--- src/rtl/integrate_dump_if.sv ---
`default_nettype none
// ============================================================================
//  Module      : integrate_dump_if
//  Description : Sample-in / result-out handshake bundle for integrate_dump.
//                Upstream side:   s_valid, s_ready, s_data
//                Downstream side: m_valid, m_ready, m_data, m_ovf
//                The master modport is the environment driving samples and
//                accepting results; the slave modport is the accumulator.
//  Revision    : 1.0 - initial release
// ============================================================================
interface integrate_dump_if #(
    parameter int WIDTH_IN  = 16,
    parameter int WIDTH_ACC = 19
);
    logic                 s_valid;
    logic                 s_ready;
    logic [WIDTH_IN-1:0]  s_data;
    logic                 m_valid;
    logic                 m_ready;
    logic [WIDTH_ACC-1:0] m_data;
    logic                 m_ovf;

    modport master (
        output s_valid, s_data, m_ready,
        input  s_ready, m_valid, m_data, m_ovf
    );

    modport slave (
        input  s_valid, s_data, m_ready,
        output s_ready, m_valid, m_data, m_ovf
    );
endinterface
`default_nettype wire

--- src/rtl/integrate_dump.sv ---
`default_nettype none
// ============================================================================
//  Module      : integrate_dump
//  Description : Streaming integrate-and-dump accumulator. Sums a block of
//                len input samples (len==0 treated as 1) and emits one
//                WIDTH_ACC-bit result per block, one sample per cycle with
//                no bubble between blocks.
//  Ports       : clk    - clock, rising edge
//                rst_n  - asynchronous active-low reset
//                clear  - synchronous abort of the current partial block
//                len    - samples per block, sampled on a block's first sample
//                bus    - integrate_dump_if.slave (s_* sample input,
//                         m_* result output incl. m_ovf)
//  Options     : INTDUMP_SAT_EN - when defined, the accumulator saturates on
//                overflow and m_ovf reports a sticky per-block overflow flag;
//                when undefined, the sum wraps and m_ovf is tied to 0.
//  Revision    : 1.0 - initial release
// ============================================================================
module integrate_dump #(
    parameter int WIDTH_IN  = 16,
    parameter int WIDTH_ACC = 19,
    parameter int LEN_WIDTH = 4,
    parameter int IS_SIGNED = 1
) (
    input  logic                 clk,
    input  logic                 rst_n,
    input  logic                 clear,
    input  logic [LEN_WIDTH-1:0] len,
    integrate_dump_if.slave      bus
);

    localparam logic [0:0]           c_st_idle  = 1'b0;
    localparam logic [0:0]           c_st_accum = 1'b1;
    localparam logic [LEN_WIDTH-1:0] c_len_one  = LEN_WIDTH'(1);

    generate
        if (WIDTH_ACC < WIDTH_IN) begin : g_width_check
            $error("integrate_dump: WIDTH_ACC must be >= WIDTH_IN");
        end
    endgenerate

    logic [0:0]           r_state;
    logic [0:0]           w_state_next;
    logic [LEN_WIDTH-1:0] r_cnt;
    logic [LEN_WIDTH-1:0] r_len_q;
    logic [WIDTH_ACC-1:0] r_acc;
    logic                 r_m_valid;
    logic [WIDTH_ACC-1:0] r_m_data;

    logic [LEN_WIDTH-1:0] w_len_eff;
    logic                 w_last;
    logic                 w_s_ready;
    logic                 w_accept;
    logic                 w_complete;
    logic [WIDTH_ACC-1:0] w_ext;
    logic [WIDTH_ACC-1:0] w_acc_next;

    assign w_len_eff = (len == '0) ? c_len_one : len;

    generate
        if (IS_SIGNED != 0) begin : g_ext_signed
            assign w_ext = WIDTH_ACC'($signed(bus.s_data));
        end else begin : g_ext_unsigned
            assign w_ext = WIDTH_ACC'(bus.s_data);
        end
    endgenerate

    // ------------------------------------------------------------------
    // FSM: state register
    // ------------------------------------------------------------------
    always_ff @(posedge clk or negedge rst_n) begin
        if (!rst_n) begin
            r_state <= c_st_idle;
        end else begin
            r_state <= w_state_next;
        end
    end

    // ------------------------------------------------------------------
    // FSM: next state
    // ------------------------------------------------------------------
    always_comb begin
        w_state_next = r_state;
        if (clear) begin
            w_state_next = c_st_idle;
        end else if (w_accept) begin
            w_state_next = w_last ? c_st_idle : c_st_accum;
        end
    end

    // ------------------------------------------------------------------
    // FSM: outputs / handshake
    // The completing sample is the only one that must wait for room in
    // the output register; partial sums keep flowing while a result is
    // pending.
    // ------------------------------------------------------------------
    always_comb begin
        w_last = 1'b0;
        if (r_state == c_st_idle) begin
            w_last = (len <= c_len_one);
        end else begin
            w_last = (r_cnt == (r_len_q - c_len_one));
        end
        w_s_ready  = !clear && (!r_m_valid || bus.m_ready || !w_last);
        w_accept   = bus.s_valid && w_s_ready;
        w_complete = w_accept && w_last;
    end

    // ------------------------------------------------------------------
    // Adder. r_acc (and the sticky flag) are always zero in IDLE, so the
    // first sample of a block needs no separate load path.
    // ------------------------------------------------------------------
`ifdef INTDUMP_SAT_EN
    logic [WIDTH_ACC:0]   w_sum_wide;
    logic                 w_add_ovf;
    logic [WIDTH_ACC-1:0] w_sat_val;
    logic                 w_ovf_next;
    logic                 r_ovf;
    logic                 r_m_ovf;

    generate
        if (IS_SIGNED != 0) begin : g_sat_signed
            assign w_sum_wide = (WIDTH_ACC+1)'($signed(r_acc)) + (WIDTH_ACC+1)'($signed(w_ext));
            // Extra top bit is the true sign; disagreement with the
            // WIDTH_ACC sign bit means the sum left the representable range.
            assign w_add_ovf  = w_sum_wide[WIDTH_ACC] ^ w_sum_wide[WIDTH_ACC-1];
            assign w_sat_val  = w_sum_wide[WIDTH_ACC] ? {1'b1, {(WIDTH_ACC-1){1'b0}}}
                                                      : {1'b0, {(WIDTH_ACC-1){1'b1}}};
        end else begin : g_sat_unsigned
            assign w_sum_wide = {1'b0, r_acc} + {1'b0, w_ext};
            assign w_add_ovf  = w_sum_wide[WIDTH_ACC];
            assign w_sat_val  = '1;
        end
    endgenerate

    // Once saturated, the accumulator is pinned for the rest of the block.
    assign w_acc_next = r_ovf ? r_acc : (w_add_ovf ? w_sat_val : w_sum_wide[WIDTH_ACC-1:0]);
    assign w_ovf_next = r_ovf | w_add_ovf;

    always_ff @(posedge clk or negedge rst_n) begin
        if (!rst_n) begin
            r_ovf <= 1'b0;
        end else if (clear) begin
            r_ovf <= 1'b0;
        end else if (w_accept) begin
            r_ovf <= w_last ? 1'b0 : w_ovf_next;
        end
    end

    always_ff @(posedge clk or negedge rst_n) begin
        if (!rst_n) begin
            r_m_ovf <= 1'b0;
        end else if (w_complete) begin
            r_m_ovf <= w_ovf_next;
        end
    end

    assign bus.m_ovf = r_m_ovf;
`else
    assign w_acc_next = r_acc + w_ext;
    assign bus.m_ovf  = 1'b0;
`endif

    // ------------------------------------------------------------------
    // Accumulator, sample counter and latched block length
    // ------------------------------------------------------------------
    always_ff @(posedge clk or negedge rst_n) begin
        if (!rst_n) begin
            r_acc   <= '0;
            r_cnt   <= '0;
            r_len_q <= '0;
        end else if (clear) begin
            r_acc <= '0;
            r_cnt <= '0;
        end else if (w_accept) begin
            if (r_state == c_st_idle) begin
                r_len_q <= w_len_eff;
            end
            if (w_last) begin
                r_acc <= '0;
                r_cnt <= '0;
            end else begin
                r_acc <= w_acc_next;
                r_cnt <= r_cnt + c_len_one;
            end
        end
    end

    // ------------------------------------------------------------------
    // Output register: a completing block reloads even while the previous
    // result is being consumed, giving back-to-back results.
    // ------------------------------------------------------------------
    always_ff @(posedge clk or negedge rst_n) begin
        if (!rst_n) begin
            r_m_valid <= 1'b0;
            r_m_data  <= '0;
        end else if (w_complete) begin
            r_m_valid <= 1'b1;
            r_m_data  <= w_acc_next;
        end else if (r_m_valid && bus.m_ready) begin
            r_m_valid <= 1'b0;
        end
    end

    assign bus.s_ready = w_s_ready;
    assign bus.m_valid = r_m_valid;
    assign bus.m_data  = r_m_data;

endmodule
`default_nettype wire

--- src/flat_wrapper.sv ---
// flat-port wrapper written by rule: the top's interface ports become plain ports
module integrate_dump_flat 
#(
    parameter int WIDTH_IN  = 16,
    parameter int WIDTH_ACC = 19,
    parameter int LEN_WIDTH = 4,
    parameter int IS_SIGNED = 1
)
  (clk, rst_n, clear, len, bus_s_valid, bus_s_data, bus_m_ready, bus_s_ready, bus_m_valid, bus_m_data, bus_m_ovf);
  integrate_dump_if #(.WIDTH_IN(WIDTH_IN), .WIDTH_ACC(WIDTH_ACC)) bus_i ();
  input  logic clk;
  input  logic rst_n;
  input  logic clear;
  input  logic [LEN_WIDTH-1:0] len;
  input wire logic [$bits(bus_i.s_valid)-1:0] bus_s_valid;
  input wire logic [$bits(bus_i.s_data)-1:0] bus_s_data;
  input wire logic [$bits(bus_i.m_ready)-1:0] bus_m_ready;
  output wire logic [$bits(bus_i.s_ready)-1:0] bus_s_ready;
  output wire logic [$bits(bus_i.m_valid)-1:0] bus_m_valid;
  output wire logic [$bits(bus_i.m_data)-1:0] bus_m_data;
  output wire logic [$bits(bus_i.m_ovf)-1:0] bus_m_ovf;
  assign bus_i.s_valid = bus_s_valid;
  assign bus_i.s_data = bus_s_data;
  assign bus_i.m_ready = bus_m_ready;
  assign bus_s_ready = bus_i.s_ready;
  assign bus_m_valid = bus_i.m_valid;
  assign bus_m_data = bus_i.m_data;
  assign bus_m_ovf = bus_i.m_ovf;
  integrate_dump #(.WIDTH_IN(WIDTH_IN), .WIDTH_ACC(WIDTH_ACC), .LEN_WIDTH(LEN_WIDTH), .IS_SIGNED(IS_SIGNED)) u_core (.clk(clk), .rst_n(rst_n), .clear(clear), .len(len), .bus(bus_i));
endmodule
--- config.mk ---
export PLATFORM = ihp-sg13g2
export DESIGN_NAME = integrate_dump_flat
export DESIGN_NICKNAME = d
export VERILOG_FILES = /design/src/rtl/integrate_dump_if.sv /design/src/rtl/integrate_dump.sv /design/src/flat_wrapper.sv
export SDC_FILE = /design/constraint.sdc
export NUM_CORES = 1
export LEC_CHECK = 0
export BUFFER_PORTS_ARGS = -buffer_cell sg13g2_buf_4
export CAP_MARGIN = 0
export CORE_AREA = 20 20 142 145
export CTS_CLUSTER_SIZE = 5
export DETAILED_ROUTE_END_ITERATION = 12
export DIE_AREA = 0 0 162 165
export GPL_ROUTABILITY_DRIVEN = 0
export PLACE_DENSITY_LB_ADDON = 0.25
export SETUP_SLACK_MARGIN = 0.02
export SLEW_MARGIN = 20
export SYNTH_ARGS = -nofsm -noshare
export SYNTH_HDL_FRONTEND = slang
export SYNTH_SLANG_ARGS = --single-unit
--- constraint.sdc ---
create_clock -name clk -period 5.3 [get_ports clk]
set_input_delay 0.53 -clock clk [delete_from_list [all_inputs] [get_ports clk]]
set_output_delay 0.53 -clock clk [all_outputs]
set_load 0.01 [all_outputs]
# Word-level counts from Yosys, hierarchy flattened

Index checks and enable logic that the tools add are counted.

Add/subtract/negate cells: 3
$lt $le $gt $ge: 1
Eq/ne operators: 1
Muxes and demuxes: 13
Bitwise gates (word level): 2
Reductions and logical operators: 13

Operators by type and width:

| operator            | number |
|---|---|
| $mux 19             | 3 |
| $add 19x19->19      | 1 |
| $mux 4              | 4 |
| $mux 1              | 6 |
| $add 4x1->4 const B | 1 |
| $eq 4x4->1          | 1 |
| $le 4x1->1 const B  | 1 |
| $logic_and 1x1->1   | 4 |
| $logic_not 4->1     | 1 |
| $reduce_bool 2->1   | 2 |
| $sub 4x1->4 const B | 1 |
| $logic_not 1->1     | 3 |
| $reduce_and 3->1    | 1 |
| $logic_or 1x1->1    | 2 |
| $not 1->1           | 2 |

Register bits: 48
Word-level logic and storage cells: 39

# Longest topological paths before layout

Gate-level depths: netlist of run 1.

Depth in word-level cells: 9
Depth in mapped cells: 11

# Worst setup path after synthesis of run 1

Ideal clock, no wire load.

Kind: input -> register
From: input port bus_s_data[0]
To: register u_core.r_m_data[11] (netlist: u_core.bus.m_data[11])
Library setup time: 0.126 ns
Arrival: 1.980 ns
Data required time: 5.174 ns
Slack: 3.194 ns
Cell stages on the path: 10
Buffers on the path: 0
Path through: and2_2 a221oi_1 a22oi_1 nor4_2 a221oi_1 or4_1 nand2_2 xor2_1 xnor2_1 o21ai_1

Longest elaborated chain between the ends: 1

Ends and longest elaborated chain:

| element                | RTL line              | RTL |
|---|---|---|
| start: declaration     | flat_wrapper.sv:16    | `input wire logic [$bits(bus_i.s_data)-1:0] bus_s_data;` |
| $add 19x19->19         | integrate_dump.sv:160 | `assign w_acc_next = r_acc + w_ext;` |
| end signal: assignment | integrate_dump.sv:199 | `r_m_data <= w_acc_next;` |
| end: declaration       | integrate_dump.sv:48  | `logic [WIDTH_ACC-1:0] r_m_data;` |

Every way passes these cells.
A chain may end at the register's enable or synchronous reset.

# Final worst setup path of run 1

From: input port bus_s_data[0]
To: register u_core.r_m_data[13] (netlist: u_core.bus.m_data[13])

Same word-level chain as after synthesis.

==> results of run 1 <==
## logic make-up (layout without fill, tap and decap cells)
group / after synthesis / count (layout) / synth area share, %
xor gates and xnor gates: 38 / 38 / 9.96
other: 1 / 1 / 0.131
muxes: 6 / 6 / 1.97
buffers and inverters: 32 / 94 / 3.83
and+or+nand+nor: 145 / 145 / 23.1
AOI/OAI and AO/OA: 101 / 101 / 18.6
DFF: 48 / 48 / 42.5
## cell usage in the layout, fill, tap and decap left out
cell             netlist  final
sg13g2_nor2b_1         3      3
sg13g2_nor2_1         20     20
sg13g2_nand2b_1        3      3
sg13g2_nor4_2          2      2
sg13g2_or2_1           6      6
sg13g2_or3_1           2      2
sg13g2_inv_1          16     16
sg13g2_nand4_1         4      4
sg13g2_nand3b_1        7      7
sg13g2_xor2_1         11     11
sg13g2_or4_1           2      2
sg13g2_a22oi_1         7      7
sg13g2_nand2_2         1      1
sg13g2_a21o_1         17     17
sg13g2_nand2_1        57     57
sg13g2_or3_2           1      1
sg13g2_and2_2          1      1
sg13g2_and2_1          7      7
sg13g2_buf_4           1     54
sg13g2_tielo           1      1
sg13g2_buf_1          14     24
sg13g2_o21ai_1        52     52
sg13g2_nor3_1         12     12
sg13g2_a21oi_1        18     18
sg13g2_and3_1          1      1
sg13g2_a221oi_1        7      7
sg13g2_and4_1          2      2
sg13g2_nand3_1        12     12
sg13g2_xnor2_1        27     27
sg13g2_mux2_1          6      6
sg13g2_nor4_1          2      2
sg13g2_dfrbpq_1       48     48
## layout make-up
class | count | area share [%]
multi-input cells | 290 | 46.6
inverters | 16 | 1.37
flip-flops and latches | 48 | 36.9
clock buffers | 9 | 2.05
tie cells | 1 | 0.114
repair buffers | 69 | 13.0
## per-layer routing
| metal | vias up | global-route usage (%) |
|---|---|---|
| Metal1 | 1449 | - |
| Metal2 | 1195 | 14.5 |
| Metal3 | 39 | 7.91 |
| Metal4 | 0 | 0 |
| Metal5 | - | 0 |
## power groups by stage
stage	sequential, mW	clock, mW	combinational (mW)
2_1_floorplan	0.671	0	0.150
3_3_place_gp	0.672	0	0.291
3_5_place_dp	0.673	0	0.296
4_1_cts	0.667	0.147	0.297
5_1_grt	0.675	0.159	0.325
6_report	0.665	0.143	0.291
## state kept, by name, indices dropped and copies added, names as in the netlist
signal              flops
u_core.bus.m_data      19
u_core.r_acc           19
u_core.r_cnt            4
u_core.r_len_q          4
u_core.bus.m_valid      1
u_core.r_state          1
## final timing paths
| kind | start | slack (ns) | to |
|---|---|---|---|
| worst min-delay path | u_core.bus.m_data[6]$_DFFE_PN0P_ | 0.29 | u_core.bus.m_data[6]$_DFFE_PN0P_ |
| worst min register to register | u_core.bus.m_data[6]$_DFFE_PN0P_ | 0.29 | u_core.bus.m_data[6]$_DFFE_PN0P_ |
| min in group asynchronous | rst_n | 0.49 | u_core.r_len_q[3]$_DFFE_PN0P_ |
| max in group asynchronous | rst_n | 4.05 | u_core.bus.m_data[6]$_DFFE_PN0P_ |
| worst max-delay path | bus_s_data[0] | 3.06 | u_core.bus.m_data[13]$_DFFE_PN0P_ |
| worst max register to register | u_core.r_acc[0]$_DFFE_PN0P_ | 3.15 | u_core.bus.m_data[13]$_DFFE_PN0P_ |
## critical path: stages
cell and delay (ns):
sg13g2_buf_4 0.07, sg13g2_and2_2 0.09, sg13g2_a221oi_1 0.28, sg13g2_a22oi_1 0.18, sg13g2_nor4_2 0.30, sg13g2_a221oi_1 0.20, sg13g2_or4_1 0.29, sg13g2_a22oi_1 0.12
sg13g2_nor4_2 0.08, sg13g2_xnor2_1 0.11, sg13g2_o21ai_1 0.09
## Yosys cell counts
master           instances  share of area (%)
sg13g2_buf_2             1               0.16
sg13g2_nand4_1           4               0.79
sg13g2_nor4_2            2               0.79
sg13g2_a221oi_1          7                1.8
sg13g2_nor2_1           20                2.6
sg13g2_buf_1            14                1.8
sg13g2_or3_1             2               0.46
sg13g2_nor3_1           12                2.0
sg13g2_or2_1             6               0.98
sg13g2_xnor2_1          27                7.1
sg13g2_dfrbpq_1         48                 42
sg13g2_or4_1             2               0.52
sg13g2_nand2b_1          3               0.49
sg13g2_nor2b_1           3               0.49
sg13g2_xor2_1           11                2.9
sg13g2_a21oi_1          18                2.9
sg13g2_nor4_1            2               0.39
sg13g2_mux2_1            6                2.0
sg13g2_and4_1            2               0.52
sg13g2_and3_1            1               0.23
sg13g2_buf_4             1               0.26
sg13g2_nand2_2           1               0.20
sg13g2_nand3_1          12                2.0
sg13g2_tielo             1               0.13
sg13g2_nand3b_1          7                1.6
sg13g2_and2_1            7                1.1
sg13g2_inv_1            16                1.6
sg13g2_o21ai_1          52                8.5
sg13g2_a22oi_1           7                1.4
sg13g2_a21o_1           17                3.9
sg13g2_nand2_1          57                7.5
sg13g2_and2_2            1               0.20
sg13g2_or3_2             1               0.26
==> results list, run 1 <==
* Number of max-fanout violations in the final report: 0
- Worst Reg2Reg Path Length in Cells: 10
- Antenna Diode Count: 0
* DR WL Metal3: 4320 microns
* First-iteration detailed-routing DRC count: 103
- From synthesis to final layout, the design area changed by 15.0%.
* Root cell of the clock tree: sg13g2_buf_4
- Detailed placement HPWL: 8260 microns
- Max Fanout on Critical Path: 7
- In this run, distinct cell masters in the synthesized netlist total 33.
- Number of clock sinks: 48
- Final critical delay including setup and external delays: 2.24 ns
* Power density of the placed cells: 172 nW/um^2
- 47 I/O pins were placed.
* Internal Pwr Total: 831 uW
- In the final layout, the multi-input gates occupy 2970 sq um.
- After clock tree synthesis, the clock-pin slew on the worst setup and hold paths is 0.05 ns.
- Power share of the combinational group: 26.5%
- Total negative slack: 0 ns
* Total track usage: 5.38%
- Detail-routed net length per standard cell: 24.0 microns
- Total of fill cells in the finished design: 912
* Achievable frequency: 447 MHz
* Deepest level of the CTS H-tree: 3
* Pin count of the biggest net entering global routing: 9
* Count of buffers from port buffering: 45
- The die covers 26700 sq um.
* Worst-case setup slack after placement: 2.79 ns
* Cell count after synthesis: 371
- Average size of a mapped cell: 14.9 sq um
* Post-route DRC: 0
- Across the placement rows, the number of tap cells is 0.
* Num rows: 32
- Placeable core region: 14700 sq um
* Kind of capture point of the worst setup path: flip-flop
- After routing the design area is 6370 sq um.
- Signal arrival time at the worst endpoint: 2.34 ns
* # setup viols final: 0
* Sequential Power Share: 60.5%
- In the final routing, the length of wire on Metal2 measures 5820 microns.
- Setup repair after global routing missed its margin: no
- The share of the Yosys chip area taken by registers is 42.5%.
- Placed Cells: 424
* Number of nets at the end of the flow: 460
- The clock network is responsible for 13.0% of the overall power.
- For this run, the number of standard cells in the final layout without fillers is 433.
- Register cell area after layout: 2350 sq um
- Switching Share: 24.3%
- IR analysis of the VDD net gives a maximum drop of 2.15 mV.
- The highest layer touched by signal routing is Metal4.
* Fraction of layout cells with a size suffix above 1: 13.6%
* Final total power: 1.10 mW
- Summing every instance area after synthesis gives 5540 sq um.
- In this run, post-CTS hold repair placed 0 buffers.
- For the worst-skew pair, the clock arrives at the later sink with an insertion delay of 0.24 ns.
- Slew Limit Headroom: 84.2%
- Global routing finished with a remaining overflow of 0.
- Detailed routing placed a total of 242 microns of wire on Metal4.
* Critical path class: in -> reg
- The number of nets in the synthesized netlist is 396.
* Placed Area: 6240 sq um
- Counting flops and latches in the post-synthesis netlist gives 48.
- TritonCTS built the clock tree.
* Hold violation total from the final report: 0
- Total wire length: 10400 microns
- Max-cap violations in this run came to 0.
* Slew at the pin with the worst max-slew slack: 0.397 ns
- Worst clock skew: 0.00700 ns
- Maximum clock insertion buffer count: 2
- Instance count along the most critical hold path: 2
* Die H: 165 microns
- The final max-slew violation count came to 0.
- Die X: 162 microns
* Leakage power: 551 nW
- Tightest hold margin: 0.289 ns
- The worst setup path is launched from an input port.
- Buffers inserted during clock tree synthesis total 9.
- Initial Utilization: 37.7%
* Total via count after detailed routing: 2683
- Critical Path RT: 5.40 ns
* Vias/cell: 6.20
- Post-cts resize count: 0
- Post-detailed-route count of antenna-violating nets: 0
* Number of global-route vias before repair: 2751
- For this run, the number of Yosys warnings is 1.
* Setup WS post-layout: 3.06 ns
- Post-CTS Repair Setup Buffers: 0
- First-pass GRT wire length: 16700 microns
* Psw: 267 uW
- Worst hold path type: reg -> reg
- The number of antenna violations at the first check in global routing came to 0.
* Period utilisation layout: 42.3%
- Utilization of the core after routing: 43.4%
- The flow ran to the end, and the final reports show no timing, DRC or antenna violations.
- The first TritonRoute pass finished after 4 iterations.
(Power assumes the default switching activity.)
==> run 2: changes to the inputs <==
==> constraint.sdc (replaced) <==
create_clock -name clk -period 1.8 [get_ports clk]
set_input_delay 0.18 -clock clk [delete_from_list [all_inputs] [get_ports clk]]
set_output_delay 0.18 -clock clk [all_outputs]
set_load 0.01 [all_outputs]
==> run 2 against run 1 <==
Effect of this change: the run now ends with negative setup slack unresolved; critical path depth rose by 1; worst setup slack got worse by 3.1 ns; non-clock buffer count increased by 36; combinational power grew to 3.2 times the previous value; register-to-register slack worse by 3.2 ns; sequential power rose to 2.9 times the previous value; wire length is 6.2% higher; critical path type is now reg -> reg; largest cell class unchanged.
==> results list, run 2 (same netlist as run 1, synthesis figures left out) <==
* # setup viols final: 7
- Cts hold-fix bufs: 0
- The finished cells cover 6820 sq um.
- Power share of the combinational group: 27.7%
- Ordered list of cells on the worst path: nand4_1 > and4_2 > buf_8 > a22oi_1 > nor4_2 > a221oi_1 > or4_1 > buf_1 > a21oi_2 > a21oi_2 > xnor2_1 > o21ai_1
* Critical Path Start Type: flip-flop
- The slowest stage of the critical path belongs to the cell sg13g2_or4_1.
- Initial Utilization: 37.7%
* Max Fanout on Critical Path: 5
- STA classifies the critical path endpoint as a flip-flop.
- Crit path from: u_core.r_acc[1]$_DFFE_PN0P_
* Number of clock sinks: 48
- Number of clock buffers inserted by TritonCTS: 9
- Outcome: finished with violations
- Total wire length: 11000 microns
- The critical path in this run is classified as reg -> reg.
- Tightest hold margin: 0.139 ns
- Pre-antenna DRT Iters: 4
* Pin count of the biggest net entering global routing: 9
- In this run the power density over the cells is 493 nW/um^2.
* Instance count along the most critical hold path: 2
- Num rows: 32
* Number of primary I/O pins: 47
- Commonest non-fill, non-tap cell in the layout: sg13g2_buf_1
- The clock network accounts for 14.1% of the total power.
- The floorplan step defined a die boundary enclosing 26700 sq um.
* Total track usage: 5.58%
* Antenna Diode Count: 0
- The die is 165 microns tall.
- Total of fill cells in the finished design: 904
* Worst hold path type: in -> reg
* Max stage delay on crit path: 0.27 ns
- The endpoint identified for the worst register-to-register timing path is u_core.bus.m_data[12]$_DFFE_PN0P_.
* Final critical delay including setup and external delays: 1.85 ns
- Internal Pwr Total: 2.54 mW
- Final global-route overflow total: 0
* Most used cell, CP: sg13g2_a21oi_2
- Across all setup checks in the final design, the least slack found is -0.0527 ns.
* Placeable core region: 14700 sq um
* Max-slew violations: 0
- Leakage power: 524 nW
- The number of max-fanout violations in the final report came to 0.
* Maximum resistive drop on vdd: 7.23 mV
* Category of cells accounting for the largest share of critical-path delay: simple AND/OR/NAND/NOR gates
- Worst-case setup slack after placement: -0.0748 ns
- The detail route stage leaves a number of antenna-violating nets equal to 0.
- Clock tree from TritonCTS: built
- Setup repair after global routing could not meet its margin everywhere.
- In this run the number of cells on the critical path is 12.
- In the detailed route, the total length drawn on Metal3 is 4440 microns.
- Number of antenna violations at the first check in global routing: 0
- Dividing the detail-routed wire length by the instance count gives 23.2 microns.
* Commonest cells after routing, fill and taps aside: sg13g2_buf_1, sg13g2_nand2_1, sg13g2_buf_4, sg13g2_o21ai_1, sg13g2_dfrbpq_1
- Total via count after detailed routing: 2839
* Failing checks: negative setup slack
- Detailed placement finished with a half-perimeter wire length of 8440 microns.
* Worst Reg2Reg Path Length in Cells: 12
- Metal4 Wirelength: 246 microns
- In this run the number of H-tree levels came out at 3.
- For the pin with the worst max-slew slack, the measured transition is 0.258 ns.
- The number of global-route vias before repair came to 2841.
- In the final routing, the length of wire on Metal2 measures 6350 microns.
- Growth of design area from synthesis to finish: 23.1%
* Signal arrival time at the worst endpoint: 1.95 ns
- For the worst-skew pair, the clock arrives at the later sink with an insertion delay of 0.23 ns.
* Worst-case register-to-register setup slack: -0.05 ns
* Die X: 162 microns
- Vias/cell: 5.96
- Psw: 819 uW
* Slew Limit Headroom: 89.7%
- Crit path buffers/inverters: 2
- In this run the most critical hold path is launched from len[2].
- The startpoint identified for the worst register-to-register timing path is u_core.r_acc[1]$_DFFE_PN0P_.
- After layout, the worst path uses 103% of the clock period.
- Post-route DRC: 0
- Max-cap violations in this run came to 0.
- At the worst endpoint, the required time is 1.90 ns.
- Port buffering added 45 buffers.
- The placed instances occupy a cell area of 6420 sq um.
- On the final layout, the worst clock skew is 0.00546 ns.
- Fraction of layout cells with a size suffix above 1: 17.0%
- The net count of the finished layout is 496.
- Root cell of the clock tree: sg13g2_buf_4
- Sequential Power Share: 58.3%
- Derived from the worst setup path, the maximum achievable clock frequency is 540 MHz.
- Maximum clock insertion buffer count: 2
- Clock-pin slew was measured on the worst setup and hold paths at 0.05 ns.
* First-iteration detailed-routing DRC count: 106
- Taps Inserted: 0
* Termination of the worst setup path: u_core.bus.m_data[12]$_DFFE_PN0P_
- Switching Share: 24.4%
- The first global-routing pass estimated 17300 microns of wire.
* Hold violation total from the final report: 0
## run 2: layout make-up
| cell class | count | area, sq um | area share [%] |
|---|---|---|---|
| Multi-Input combinational cell | 290 | 3030 | 44.5 |
| Sequential cell | 48 | 2360 | 34.6 |
| Timing Repair Buffer | 105 | 1150 | 16.9 |
| Clock buffer | 16 | 181 | 2.66 |
| Inverter | 16 | 87.1 | 1.28 |
| Tie cell | 1 | 7.26 | 0.106 |
## run 2: routing by layer
layer	track usage (%)	share of wire [%]
Metal4	0	2.2
Metal5	0	0
Metal3	7.97	40
Metal2	15.3	58
## run 2: repair_timing
item,in CTS,in global routing
resized for setup,7,11
endpoints found under the setup margin,14,32
setup buffers,8,6
pin swaps,15,23
## run 2: how the worst min path moves through the flow
| stage | to | slack, ns |
|---|---|---|
| after CTS | u_core.r_len_q[1]$_DFFE_PN0P_ | 0.13 |
| after global routing | u_core.r_len_q[1]$_DFFE_PN0P_ | 0.11 |
| final | u_core.r_len_q[2]$_DFFE_PN0P_ | 0.14 |
| after detailed placement | u_core.bus.m_data[7]$_DFFE_PN0P_ | 0.28 |
| after global placement | u_core.bus.m_data[6]$_DFFE_PN0P_ | 0.28 |
| after floorplan | u_core.bus.m_data[0]$_DFFE_PN0P_ | 0.28 |
## run 2: power by group through the flow
| stage | combinational (mW) | sequential (mW) | clock [mW] |
|---|---|---|---|
| after floorplan | 0.443 | 1.98 | 0 |
| after global placement | 0.880 | 1.98 | 0 |
| after detailed placement | 0.899 | 1.98 | 0 |
| after CTS | 0.917 | 1.96 | 0.490 |
| after global routing | 1.03 | 1.98 | 0.529 |
| final | 0.929 | 1.96 | 0.473 |
## run 2: stage by stage
stage          cells  utilization (%)  TNS (ns)  power, mW
6_report         476             46.4    -0.175       3.36
5_1_grt          476             46.4     -2.06       3.54
4_1_cts          471             45.7   -0.0971       3.37
3_5_place_dp     447             43.7    -0.618       2.88
3_3_place_gp     447             43.7    -0.188       2.86
2_1_floorplan    371                -         0       2.42
